--- src/rtl/string_run_expander.sv ---
// string_run_expander: run-length decoder for the string-compression path.
// Takes {string, count} records and re-emits each string `count` times, one
// copy per accepted output beat. When a run ends and the next record is
// already waiting, the next run starts on the same edge with no idle cycle.
// Ports:
//   clk, reset       rising-edge clock, asynchronous active-low reset
//   in_record        [REC_W-1:CNT_W] string, [CNT_W-1:0] run count
//   in_valid/ready   input handshake (in_ready is combinational)
//   out_string       current string copy
//   out_valid/ready  output handshake
//   out_last         high on the final copy of the current run
//   busy             a run is in progress
//   zero_drops       saturating count of records received with count == 0
module string_run_expander #(
    parameter int unsigned STR_W = 128,
    parameter int unsigned CNT_W = 32,
    parameter int unsigned ZD_W  = 16
) (
    input  logic                     clk,
    input  logic                     reset,
    input  logic [STR_W+CNT_W-1:0]   in_record,
    input  logic                     in_valid,
    output logic                     in_ready,
    output logic [STR_W-1:0]         out_string,
    output logic                     out_valid,
    input  logic                     out_ready,
    output logic                     out_last,
    output logic                     busy,
    output logic [ZD_W-1:0]          zero_drops
);

    localparam int unsigned REC_W = STR_W + CNT_W;

    typedef enum logic {
        IDLE = 1'b0,
        EMIT = 1'b1
    } state_e;

    state_e             state_q, state_d;
    logic               out_valid_q, out_valid_d;
    logic               out_last_q, out_last_d;
    logic [STR_W-1:0]   out_string_q, out_string_d;
    logic [CNT_W-1:0]   remaining_q, remaining_d;
    logic [ZD_W-1:0]    zero_drops_q, zero_drops_d;
    logic               busy_q, busy_d;

    logic [STR_W-1:0]   rec_str;
    logic [CNT_W-1:0]   rec_cnt;
    logic               rec_zero;
    logic               out_xfer;
    logic               in_xfer;
    logic [ZD_W-1:0]    zero_drops_inc;

    assign rec_str  = in_record[REC_W-1:CNT_W];
    assign rec_cnt  = in_record[CNT_W-1:0];
    assign rec_zero = (rec_cnt == '0);
    assign out_xfer = out_valid_q && out_ready;
    assign in_xfer  = in_valid && in_ready;

    // Saturating increment: holds at all-ones.
    assign zero_drops_inc = (zero_drops_q == {ZD_W{1'b1}}) ? zero_drops_q
                                                           : zero_drops_q + ZD_W'(1);

    // State register.
    always_ff @(posedge clk or negedge reset) begin
        if (!reset) begin
            state_q      <= IDLE;
            out_valid_q  <= 1'b0;
            out_last_q   <= 1'b0;
            out_string_q <= '0;
            remaining_q  <= '0;
            zero_drops_q <= '0;
            busy_q       <= 1'b0;
        end else begin
            state_q      <= state_d;
            out_valid_q  <= out_valid_d;
            out_last_q   <= out_last_d;
            out_string_q <= out_string_d;
            remaining_q  <= remaining_d;
            zero_drops_q <= zero_drops_d;
            busy_q       <= busy_d;
        end
    end

    // Next-state and in_ready.
    always_comb begin
        state_d      = state_q;
        out_valid_d  = out_valid_q;
        out_last_d   = out_last_q;
        out_string_d = out_string_q;
        remaining_d  = remaining_q;
        zero_drops_d = zero_drops_q;
        // out_last_q is only set while remaining==1, so it marks the final copy.
        in_ready     = (state_q == IDLE) || (out_xfer && out_last_q);

        unique case (state_q)
            IDLE: begin
                if (in_xfer) begin
                    if (rec_zero) begin
                        zero_drops_d = zero_drops_inc;
                    end else begin
                        state_d      = EMIT;
                        out_valid_d  = 1'b1;
                        out_string_d = rec_str;
                        remaining_d  = rec_cnt;
                        out_last_d   = (rec_cnt == CNT_W'(1));
                    end
                end
            end
            EMIT: begin
                if (out_xfer) begin
                    if (remaining_q > CNT_W'(1)) begin
                        remaining_d = remaining_q - CNT_W'(1);
                        out_last_d  = (remaining_q == CNT_W'(2));
                    end else if (in_valid && !rec_zero) begin
                        // Back-to-back run: load on the same edge as the last copy.
                        out_string_d = rec_str;
                        remaining_d  = rec_cnt;
                        out_last_d   = (rec_cnt == CNT_W'(1));
                    end else begin
                        if (in_valid) begin
                            zero_drops_d = zero_drops_inc;
                        end
                        state_d     = IDLE;
                        out_valid_d = 1'b0;
                        out_last_d  = 1'b0;
                    end
                end
            end
            default: begin
                state_d = IDLE;
            end
        endcase

        busy_d = (state_d == EMIT);
    end

    assign out_string = out_string_q;
    assign out_valid  = out_valid_q;
    assign out_last   = out_last_q;
    assign busy       = busy_q;
    assign zero_drops = zero_drops_q;

endmodule
--- config.mk ---
export PLATFORM = ihp-sg13g2
export DESIGN_NAME = string_run_expander
export DESIGN_NICKNAME = d
export VERILOG_FILES = /design/src/rtl/string_run_expander.sv
export SDC_FILE = /design/constraint.sdc
export NUM_CORES = 1
export LEC_CHECK = 0
export ABC_AREA = 1
export BUFFER_PORTS_ARGS = -buffer_cell sg13g2_buf_1
export CAP_MARGIN = 20
export CORE_UTILIZATION = 49
export DETAILED_ROUTE_END_ITERATION = 6
export PLACE_DENSITY_LB_ADDON = 0.3
export SETUP_SLACK_MARGIN = 0.05
export SYNTH_ARGS = -nofsm -noshare
export SYNTH_HDL_FRONTEND = slang
export SYNTH_SLANG_ARGS = --single-unit
--- constraint.sdc ---
create_clock -name clk -period 2.9 [get_ports clk]
set_input_delay 0.29 -clock clk [delete_from_list [all_inputs] [get_ports clk]]
set_output_delay 0.29 -clock clk [all_outputs]
set_load 0.1 [all_outputs]
==> summary.txt, run 1 <==
Finish
  – Fillers: ~1400
  – Post-route insts no fill: about 1100
  – Share of layout cells above drive strength 1: 7.04%
  – Layout Utilization: between 60% and 70%
  – Final #Nets: between 1000 and 1500
  – Diode count: 0
  – Area Overhead vs Synth: 28.3%

Detailed routing
  – Post-route ant nets: 0
  – Post-DR wirelength/cell: roughly 29 um
  – WL Metal2: between 15000 and 20000 um
  – Starting DRT DRC Count: 252
  – Metal4 wire len: 241 um
  – Drc violations: 0
  – Routed WL: between 30000 and 40000 um
  – Via count: 6388
  – Metal3 wire length: around 16000 um
  – Vias/cell: between 5 and 6
  – First-pass detailed-route iteration total: 4

Worst setup path
  – Worst R2R Path Depth: 11
  – Critical-path cell list: nand2_2 -> nor3_2 -> nand4_1 -> nor3_2 -> nand3_1 -> nor3_2 -> nand3_1 -> nand2_2 -> buf_1 -> nand2_1 -> nand2_1
  – Worst EP required: around 3.1 ns
  – Critical Path Start Type: flip-flop
  – Critical Path Max Stage Delay: 0.32 ns
  – Crit path DAT: around 2.5 ns
  – CP max-delay cell: nand3_1
  – Buf+Inv Stages, Crit Path: 1
  – WP depth: 11
  – CP top delay family: simple AND/OR/NAND/NOR gates
  – Setup crit end kind: flip-flop
  – Most used cell, CP: nor3_2
  – Critical path type: reg2reg
  – Max FO, Critical Path: 8

Die
  – Starting density of the core: 49.8%
  – I/O pin cnt: ~310
  – Die W: between 200 and 250 um
  – Core ar.: slightly below 30000 sq um
  – Die Y: 207 um
  – Rows: 45
  – Die area: approximately 43000 sq um
  – N_taps: 0

STA
  – Worst clock skew: between 0.008 and 0.009 ns
  – Max-fanout violation count: 1
  – Final worst path period share: just under 80%
  – WHS: slightly above 0.1 ns
  – Endpoints failing hold: 0
  – TNS Setup: 0 ns
  – Fmax: between 400 and 500 MHz
  – Worst-Margin Slew: around 0.52 ns
  – Count of final max-slew check failures: 0
  – Worst slew margin: approximately 80%
  – Endpoints failing setup: 0
  – Final min period: roughly 2.3 ns
  – RSZ-0062 raised after global routing: false

Min path
  – Hold crit path type: in2reg
  – Hold-critical path depth: 2

Synth
  – Top-count cell post-synth: dfrbpq_1
  – Synthesized Nets: roughly 900
  – Avg Cell Area, Syn: between 20 and 25 sq um
  – Sequential share of the synthesized area: about three fifths
  – Area leader, netlist: dfrbpq_1
  – Yosys reg bits: around 180
  – Gate Count Post-Synth: approximately 700
  – Warnings from Yosys: 1
  – Top post-synthesis cells by count: dfrbpq_1, mux2_1, nand2_1, nor2_1, inv_1
  – Primary FF master, synth: dfrbpq_1
  – Largest cells by area after synthesis: dfrbpq_1, mux2_1, nand2_1
  – Post-synth cell types: 24
  – Synthesized area: around 15000 sq um
  – Top-area cell type share of the netlist area: about three fifths

Pwr
  – P_leak: 0.786 uW
  – Worst VDD drop: ~8.4 mV
  – Pwr/cell area: roughly 330 nW/um^2

Status
  – Outcome: finished, violations left
  – Violated checks: fanout limit

Clock tree
  – Clock Tree Buf Depth: 3
  – Htree depth: 5
  – Worst skew pair latency: approximately 0.37 ns
  – Clock Sinks: 179
  – CTS root buffer: buf_8
  – Number of gates resized after CTS: 0
  – Hold buffers post-CTS: 0
  – Clock transition at the registers of the reported paths: ~0.030 ns
  – CTS tree: done
  – Post-CTS Setup Bufs: 0
  – CTS buffer count: just under 50

GRT
  – Vias in the first global route: 6882
  – Initial antenna violation count: 0
  – Total Routing Usage GR: under 10%
  – Largest net degree at the start of global routing: 17
  – Global-route wire length before repair: slightly below 50000 um
  – Gr ovfl total: 0

Placed design
  – HPWL after DPL: 26300 um
  – DP Cell Count: ~1100
  – Count of input and output buffers: approximately 310
  – GPL Wtd Cong: ~0.55

Run
  – Maxcap violations: 0
[logic make-up (layout without fill, tap and decap cells)]
| family | Yosys count | in the layout | synth area share (%) |
|---|---|---|---|
| AO/OA/AOI/OAI | 90 | 90 | 5.70 |
| XOR/XNOR | 9 | 9 | 0.898 |
| flip-flops | 179 | 179 | 60.3 |
| AND/OR/NAND/NOR | 229 | 229 | 13.3 |
| buffers and inverters | 85 | 501 | 3.84 |
| multiplexers | 128 | 128 | 16.0 |
[power breakdown]
part	switching (uW)	total, uW	internal [uW]
combinational	164	272	108
sequential	38.1	3480	3440
clock	798	2450	1650
[flip-flops by register name, indices dropped and copies added, names as in the netlist]
register	flops
zero_drops	16
busy	1
out_string	128
remaining_q	32
out_valid	1
out_last	1
[final cells by class]
type                       instances  area (sq um)  share of cell area (%)
clock inverter                    13          70.8                   0.379
inverter                          53           290                    1.56
timing repair buffer             386          2820                    15.1
clock buffer                      49          1500                    8.06
multi-input combinational        456          5220                    28.0
sequential                       179          8770                    47.0
[layer usage]
| metal | part of all wire (%) | global-route usage (%) |
|---|---|---|
| Metal5 | 0.021 | 0 |
| Metal4 | 0.74 | 0 |
| Metal3 | 47 | 16.6 |
| Metal2 | 52 | 23.8 |
[worst paths after layout]
kind	from	end	slack (ns)
worst max-delay path	zero_drops[0]	zero_drops[1]	0.60
worst min-delay path	in_record[59]	out_string[27]	0.10
worst max register to register	zero_drops[0]	zero_drops[1]	0.60
worst min register to register	remaining_q[27]	remaining_q[27]	0.30
max in group asynchronous	reset	out_string[25]	1.84
min in group asynchronous	reset	out_string[4]	0.35
[cells in the final DEF, fill, tap and decap left out, types with 12 or more instances in the layout]
cell	instances
a21oi_1	39
buf_1	381
buf_16	16
buf_8	33
dfrbpq_1	179
inv_1	65
mux2_1	128
nand2_1	69
nand2_2	22
nand3_1	32
nor2_1	63
nor2b_1	12
o21ai_1	44
[through the flow]
| stage | worst slack [ns] | total power (uW) | cell area (sq um) |
|---|---|---|---|
| 5_1_grt | 0.375 | 6360 | 18700 |
| 6_report | 0.603 | 6200 | 18700 |
| 2_1_floorplan | 0.888 | 3640 | 14500 |
| 4_1_cts | 0.592 | 6220 | 18700 |
| 3_3_place_gp | 0.664 | 3770 | 17100 |
| 3_5_place_dp | 0.611 | 3780 | 17100 |
Power figures use the tool's default switching activity.
==> run 2, diff against run 1 <==
--- a/config.mk
+++ b/config.mk
@@ -5,10 +5,10 @@
 export SDC_FILE = /design/constraint.sdc
 export NUM_CORES = 1
 export LEC_CHECK = 0
-export ABC_AREA = 1
+export ABC_AREA = 0
 export BUFFER_PORTS_ARGS = -buffer_cell sg13g2_buf_1
 export CAP_MARGIN = 20
-export CORE_UTILIZATION = 49
+export CORE_UTILIZATION = 46
 export DETAILED_ROUTE_END_ITERATION = 6
 export PLACE_DENSITY_LB_ADDON = 0.3
 export SETUP_SLACK_MARGIN = 0.05
==> constraint.sdc (replaced) <==
create_clock -name clk -period 2.1 [get_ports clk]
set_input_delay 0.21 -clock clk [delete_from_list [all_inputs] [get_ports clk]]
set_output_delay 0.21 -clock clk [all_outputs]
set_load 0.1 [all_outputs]
==> run 2 against run 1 <==
  * The flow still finishes with violations (fanout limit)
  * Synthesized area grew 4.4%
  * Global-route usage shrank 0.28 points
  * Sequential share of layout area shrank 1.2 points
  * Non-clock buffer count grew 44
  * First-iteration DRC count grew 50%
  * Critical path depth shrank 1
==> summary.txt, run 2 <==
Status
  – Outcome: finished, violations left
  – Violated checks: fanout limit

Pwr
  – Worst VDD drop: 6.23 mV (-26%)
  – Pwr/cell area: 539 nW/um^2 (+62%)
  – P_leak: 0.954 uW (+21%)

STA
  – Count of final max-slew check failures: 0 (unchanged)
  – Fmax: 532 MHz (+22%)
  – RSZ-0062 raised after global routing: false
  – Worst clock skew: 0.00489 ns (-0.00384 ns)
  – Worst-Margin Slew: 0.468 ns (-0.0529 ns)
  – Endpoints failing hold: 0 (unchanged)
  – Max-fanout violation count: 1 (unchanged)
  – Endpoints failing setup: 0 (unchanged)
  – Final min period: 1.88 ns (-0.420 ns)
  – Worst slew margin: 81.4% (+2.1 points)
  – TNS Setup: 0 ns (unchanged)
  – Final worst path period share: 89.4% (+10 points)

Worst setup path
  – Worst R2R Start: remaining_q[18]
  – Crit path from: remaining_q[18]
  – CP max-delay cell: or4_1
  – Max FO, Critical Path: 8 (unchanged)
  – Most used cell, CP: buf_2
  – R2R setup slack: 0.22 ns (-0.38 ns)
  – Setup crit end kind: flip-flop
  – Critical Path Start Type: flip-flop
  – Critical path type: reg2reg
  – Worst EP required: 2.35 ns (-0.79 ns)
  – R2R Path End: out_string[82]
  – Crit path DAT: 2.13 ns (-0.41 ns)
  – Critical-path cell list: nor4_2 -> nand4_1 -> buf_2 -> or4_1 -> nand2_1 -> nand2b_1 -> buf_8 -> buf_1 -> buf_2 -> mux2_1
  – Worst R2R Path Depth: 10 (-1)
  – Critical Path Max Stage Delay: 0.23 ns (-0.09 ns)

Die
  – I/O pin cnt: 312 (unchanged)
  – N_taps: 0 (unchanged)
  – Die W: 217 um (+4.5%)
  – Die area: 47000 sq um (+9.3%)
  – Rows: 47 (+4.4%)
  – Core ar.: 32200 sq um (+10%)
  – Starting density of the core: 47.1% (-2.7 points)
  – Die Y: 217 um (+4.5%)

Clock tree
  – Clock Sinks: 179 (unchanged)
  – CTS buffer count: 49 (unchanged)
  – Number of gates resized after CTS: 0 (unchanged)
  – CTS root buffer: buf_8
  – Worst skew pair latency: 0.37 ns (about the same)
  – Clock transition at the registers of the reported paths: 0.03 ns (about the same)
  – Clock Tree Buf Depth: 3 (unchanged)
  – Htree depth: 5 (unchanged)
  – CTS tree: done

Synth
  – Top-count cell post-synth: dfrbpq_1
  – Primary FF master, synth: dfrbpq_1
  – Top-area cell type share of the netlist area: 57.7% (-2.5 points)
  – Simple-Gate Fraction of Synth Area: 9.58% (-3.7 points)
  – Avg Cell Area, Syn: 23.0 sq um (+14%)
  – Post-synth cell types: 33 (+38%)
  – Compound-Gate Fraction of Synth Area: 8.37% (+2.7 points)
  – Mux cell area share after synthesis: 15.5% (-0.43 points)
  – Largest cells by area after synthesis: dfrbpq_1, mux2_1, buf_16
  – Synthesized area: 15200 sq um (+4.4%)
  – Warnings from Yosys: 1 (unchanged)
  – Yosys reg bits: 179 (unchanged)
  – Top post-synthesis cells by count: dfrbpq_1, mux2_1, o21ai_1, a21o_1, inv_1
  – Area leader, netlist: dfrbpq_1
  – Main combinational cell family by area after synthesis: multiplexers
  – XOR/XNOR share of the synthesized area: 1.34% (+0.44 points)
  – Sequential share of the synthesized area: 57.7% (-2.5 points)
  – Synthesized Nets: 824 (-6.8%)
  – Gate Count Post-Synth: 660 (-8.3%)

Detailed routing
  – Post-DR wirelength/cell: 31.1 um (+7.9%)
  – Post-route ant nets: 0 (unchanged)
  – Drc violations: 0 (unchanged)
  – Vias/cell: 5.97 (+6.3%)
  – First-pass detailed-route iteration total: 4 (unchanged)
  – Starting DRT DRC Count: 377 (+50%)
  – Routed WL: 34400 um (+5.3%)
  – Via count: 6620 (+3.6%)

Placed design
  – HPWL after DPL: 28000 um (+6.4%)
  – Count of input and output buffers: 311 (unchanged)
  – GPL Wtd Cong: 0.638 (+16%)
  – Area of placed instances: 17300 sq um (+1.2%)

Finish
  – Final #Nets: 1261 (-2.2%)
  – Share of layout cells above drive strength 1: 7.13% (+0.088 points)
  – Diode count: 0 (unchanged)
  – Max reg flops: 128 (unchanged)
  – Leading cell type in the layout, fill and taps excluded: buf_1
  – Commonest non-fill, non-tap cells in the layout: buf_1, dfrbpq_1, mux2_1
  – Design area: 19200 sq um (+2.6%)
  – Area Overhead vs Synth: 26.1%

Min path
  – Hold Path End: out_string[83]
  – HP Start: in_record[115]
  – Hold-critical path depth: 2 (unchanged)
  – Hold crit path type: in2reg

Run
  – Maxcap violations: 0 (unchanged)

GRT
  – Vias in the first global route: 7273 (+5.7%)
  – Initial antenna violation count: 0 (unchanged)
  – Global-route wire length before repair: 52200 um (+7.3%)
  – Gr ovfl total: 0 (unchanged)
  – Largest net degree at the start of global routing: 17 (unchanged)
  – Total Routing Usage GR: 9.65% (-0.28 points)
[run 2: changes by cell type after synthesis, sizes merged, moves of 12 or more]
cell,delta
nand2,-70
inv,-23
nand4,+20
a22oi,+16
a21o,+37
nor4,+14
a21oi,-25
nand3,-13
nor2b,-12
buf,+12
nor2,-43
[run 2: logic make-up (layout without fill, tap and decap cells)]
kind of cell,count (synthesis),in the layout
mux,130,130
xor+xnor,14,14
flops,179,179
compound gates,119,119
simple gates,144,144
buf+inv,74,522
[run 2: final cells by class]
cell class              instances  area [sq um]
fillers                      1623         13100
flip-flops and latches        179          8770
multi-input cells             407          5290
repair buffers                430          3360
clock buffers                  49          1500
inverters                      30           163
clock inverters                13          70.8
[run 2: report_power, final]
group	internal [uW]	switching (uW)	total (uW)
Clock	2280	1080	3360
Sequential	5120	196	5310
Combinational	367	1290	1660
Total	7760	2570	10300
[run 2: worst max-delay path: cells and delay by family, from the launching register on]
family / cells / cell delay [ns]
buffers and inverters: 4 / 0.55
flip-flops: 1 / 0.22
multiplexers: 1 / 0.15
AND/OR/NAND/NOR: 5 / 0.85
[run 2: worst max path at each step]
stage | end | slack [ns]
finish | out_string[82] | 0.22
global route | out_string[89] | 0.08
CTS | out_string[111] | 0.15
detailed placement | out_string[88] | 0.18
global placement | out_string[122] | 0.21
floorplan | zero_drops[4] | 0.45
[run 2: timing repair]
item                                    CTS  global route
hold buffers                              1            15
setup buffers                             0             3
endpoints found under the setup margin    0            58
endpoints found under the hold margin     1            15
[run 2: per-layer routing]
metal / wire [um] / part of all wire, % / vias to the layer above / GRT usage, %
Metal5: 2 / 0.0058 / - / 0
Metal4: 767 / 2.2 / 2 / 0.0745
Metal3: 16900 / 49 / 119 / 16.9
Metal2: 16800 / 49 / 3079 / 22.1
Metal1: - / - / 3420 / -
[run 2: through the flow]
stage               cells  util (%)  total power (uW)  worst slack (ns)  hold WS, ns
finish               1108      59.4             10300             0.222       0.0289
global route         1108      59.4             10600            0.0783     0.000235
CTS                  1090      58.6             10400             0.154     0.000543
detailed placement   1027      53.7              6980             0.177        0.281
global placement     1027      53.7              6970             0.209        0.280
floorplan             660         -              6560             0.452        0.269
==> run 3, diff against run 2 <==
--- a/config.mk
+++ b/config.mk
@@ -11,7 +11,9 @@
 export CORE_UTILIZATION = 46
 export DETAILED_ROUTE_END_ITERATION = 6
 export PLACE_DENSITY_LB_ADDON = 0.3
+export RECOVER_POWER = 50
 export SETUP_SLACK_MARGIN = 0.05
+export SLEW_MARGIN = 20
 export SYNTH_ARGS = -nofsm -noshare
 export SYNTH_HDL_FRONTEND = slang
 export SYNTH_SLANG_ARGS = --single-unit
==> constraint.sdc (replaced) <==
create_clock -name clk -period 1.7 [get_ports clk]
set_input_delay 0.17 -clock clk [delete_from_list [all_inputs] [get_ports clk]]
set_output_delay 0.17 -clock clk [all_outputs]
set_load 0.1 [all_outputs]
==> run 3 against run 2 <==
  * Critical path type unchanged
  * Clock power rose by 27%
  * The flow still finishes with violations (fanout limit)
  * Via count is 16% higher
  * Highest routed layer unchanged
  * Non-clock buffer count grew 160
  * First-iteration DRC count is 23% higher
==> summary.txt, run 3 (synthesized netlist as in run 2, its figures left out) <==
GRT
  – Total Routing Usage GR: 11.4% (+1.8 points)
  – Vias in the first global route: 8038 (+11%)
  – Gr ovfl total: 0 (unchanged)
  – Largest net degree at the start of global routing: 17 (unchanged)
  – Global-route wire length before repair: 61100 um (+17%)
  – Initial antenna violation count: 0 (unchanged)

STA
  – Worst clock skew: 0.0122 ns (+0.00735 ns)
  – RSZ-0062 raised after global routing: true
  – Endpoints failing hold: 0 (unchanged)
  – Worst-Margin Slew: 0.476 ns (+0.00836 ns)
  – Worst slew margin: 81.0% (-0.33 points)
  – Max-fanout violation count: 1 (unchanged)
  – Fmax: 601 MHz (+13%)
  – TNS Setup: 0 ns (unchanged)
  – Final worst path period share: 98.0% (+8.5 points)
  – Count of final max-slew check failures: 0 (unchanged)
  – Final min period: 1.67 ns (-0.213 ns)
  – Endpoints failing setup: 0 (unchanged)

Min path
  – Hold-critical path depth: 3 (+1)
  – HP Start: in_record[12]
  – Hold crit path type: in2reg

Clock tree
  – Clock transition at the registers of the reported paths: 0.03 ns (about the same)
  – CTS root buffer: buf_8
  – Clock Sinks: 179 (unchanged)
  – Worst skew pair latency: 0.38 ns (about the same)
  – Clock Tree Buf Depth: 3 (unchanged)
  – CTS tree: done
  – Htree depth: 5 (unchanged)
  – CTS buffer count: 49 (unchanged)

Pwr
  – P_leak: 0.844 uW (-12%)
  – Worst VDD drop: 13.7 mV (+120%)
  – Pwr/cell area: 591 nW/um^2 (+9.6%)

Finish
  – Area Overhead vs Synth: 46.9%
  – Commonest non-fill, non-tap cells in the layout: buf_1, dfrbpq_1, mux2_1
  – Design area: 22300 sq um (+16%)
  – Fillers: 1333 (-18%)
  – Final #Nets: 1421 (+13%)
  – Leading cell type in the layout, fill and taps excluded: buf_1
  – Max reg flops: 128 (unchanged)
  – Share of layout cells above drive strength 1: 10.3% (+3.2 points)
  – Diode count: 0 (unchanged)

Die
  – Core ar.: 32200 sq um (unchanged)
  – I/O pin cnt: 312 (unchanged)
  – Die W: 217 um (unchanged)
  – Rows: 47 (unchanged)
  – Die Y: 217 um (unchanged)
  – Starting density of the core: 47.1% (unchanged)
  – Die area: 47000 sq um (unchanged)
  – N_taps: 0 (unchanged)

Worst setup path
  – Crit path DAT: 1.92 ns (-0.21 ns)
  – Setup crit end kind: flip-flop
  – Max FO, Critical Path: 8 (unchanged)
  – R2R setup slack: 0.03 ns (-0.19 ns)
  – R2R Path End: zero_drops[10]
  – Crit path from: remaining_q[14]
  – Critical path type: reg2reg
  – Critical Path Start Type: flip-flop
  – Worst EP required: 1.96 ns (-0.39 ns)
  – Worst R2R Start: remaining_q[14]
  – Crit path capture: zero_drops[10]
  – Worst R2R Path Depth: 8 (-2)

Placed design
  – HPWL after DPL: 28100 um (+0.60%)
  – Count of input and output buffers: 311 (unchanged)
  – GPL Wtd Cong: 0.635 (-0.45%)
  – Area of placed instances: 17900 sq um (+3.4%)

Detailed routing
  – Routed WL: 43900 um (+27%)
  – Post-DR wirelength/cell: 34.6 um (+11%)
  – Post-route ant nets: 0 (unchanged)
  – WL Metal2: 22300 um (+33%)
  – Vias/cell: 6.07 (+1.7%)
  – Via count: 7703 (+16%)
  – Starting DRT DRC Count: 464 (+23%)
  – First-pass detailed-route iteration total: 4 (unchanged)
  – Top layer in use: Metal5
  – Metal4 wire len: 2200 um (+190%)
  – Metal3 wire length: 19400 um (+15%)
  – Drc violations: 0 (unchanged)

Run
  – Maxcap violations: 0 (unchanged)

Status
  – Violated checks: fanout limit
  – Outcome: finished, violations left
## run 3: layout make-up
type | count | area [sq um] | area share (%)
Clock buffer | 49 | 1500 | 6.74
Clock inverter | 13 | 70.8 | 0.317
Inverter | 30 | 163 | 0.732
Multi-Input combinational cell | 407 | 5330 | 23.9
Sequential cell | 179 | 8780 | 39.4
Timing Repair Buffer | 590 | 6460 | 29.0
## run 3: report_power, final
part / switching, uW / internal, uW
Sequential: 263 / 6320
Clock: 1460 / 2820
Combinational: 1700 / 616
Total: 3420 / 9760
## run 3: how the worst min path moves through the flow
stage          slack, ns              end
2_1_floorplan       0.27             busy
3_3_place_gp        0.28    zero_drops[2]
3_5_place_dp        0.28    zero_drops[2]
4_1_cts            0.004   out_string[21]
5_1_grt           0.0008  remaining_q[12]
6_report            0.03  remaining_q[12]
## run 3: routing by layer
metal | vias to the layer above | global-route usage, %
Metal5 | - | 0
Metal4 | 4 | 0.363
Metal3 | 271 | 18.4
Metal2 | 3681 | 27.9
Metal1 | 3747 | -
## run 3: metrics by stage
step	std cells	power, uW	utilization, %	hold slack [ns]	worst slack (ns)
2_1_floorplan	660	8100	-	0.267	0.0518
3_3_place_gp	1057	8650	55.4	0.278	0.0539
3_5_place_dp	1059	8670	55.5	0.283	0.0114
4_1_cts	1248	13000	66.8	0.00383	0.0571
5_1_grt	1268	13500	69.2	0.000836	-0.0648
6_report	1268	13200	69.2	0.0314	0.0348
## run 3: timing repair
action	in CTS	in global routing
setup buffers	1	19
setup endpoints to repair	13	160
pin swaps	3	7
endpoints found under the hold margin	126	1
hold buffers	126	1
resized for setup	1	58
## run 3: critical path: stages (launching register included)
cell and delay [ns]:
dfrbpq_2 0.19, nor4_2 0.20, nand4_1 0.19, or4_1 0.26
a221oi_1 0.21, buf_2 0.17, buf_1 0.09, nand4_1 0.13
xnor2_1 0.11
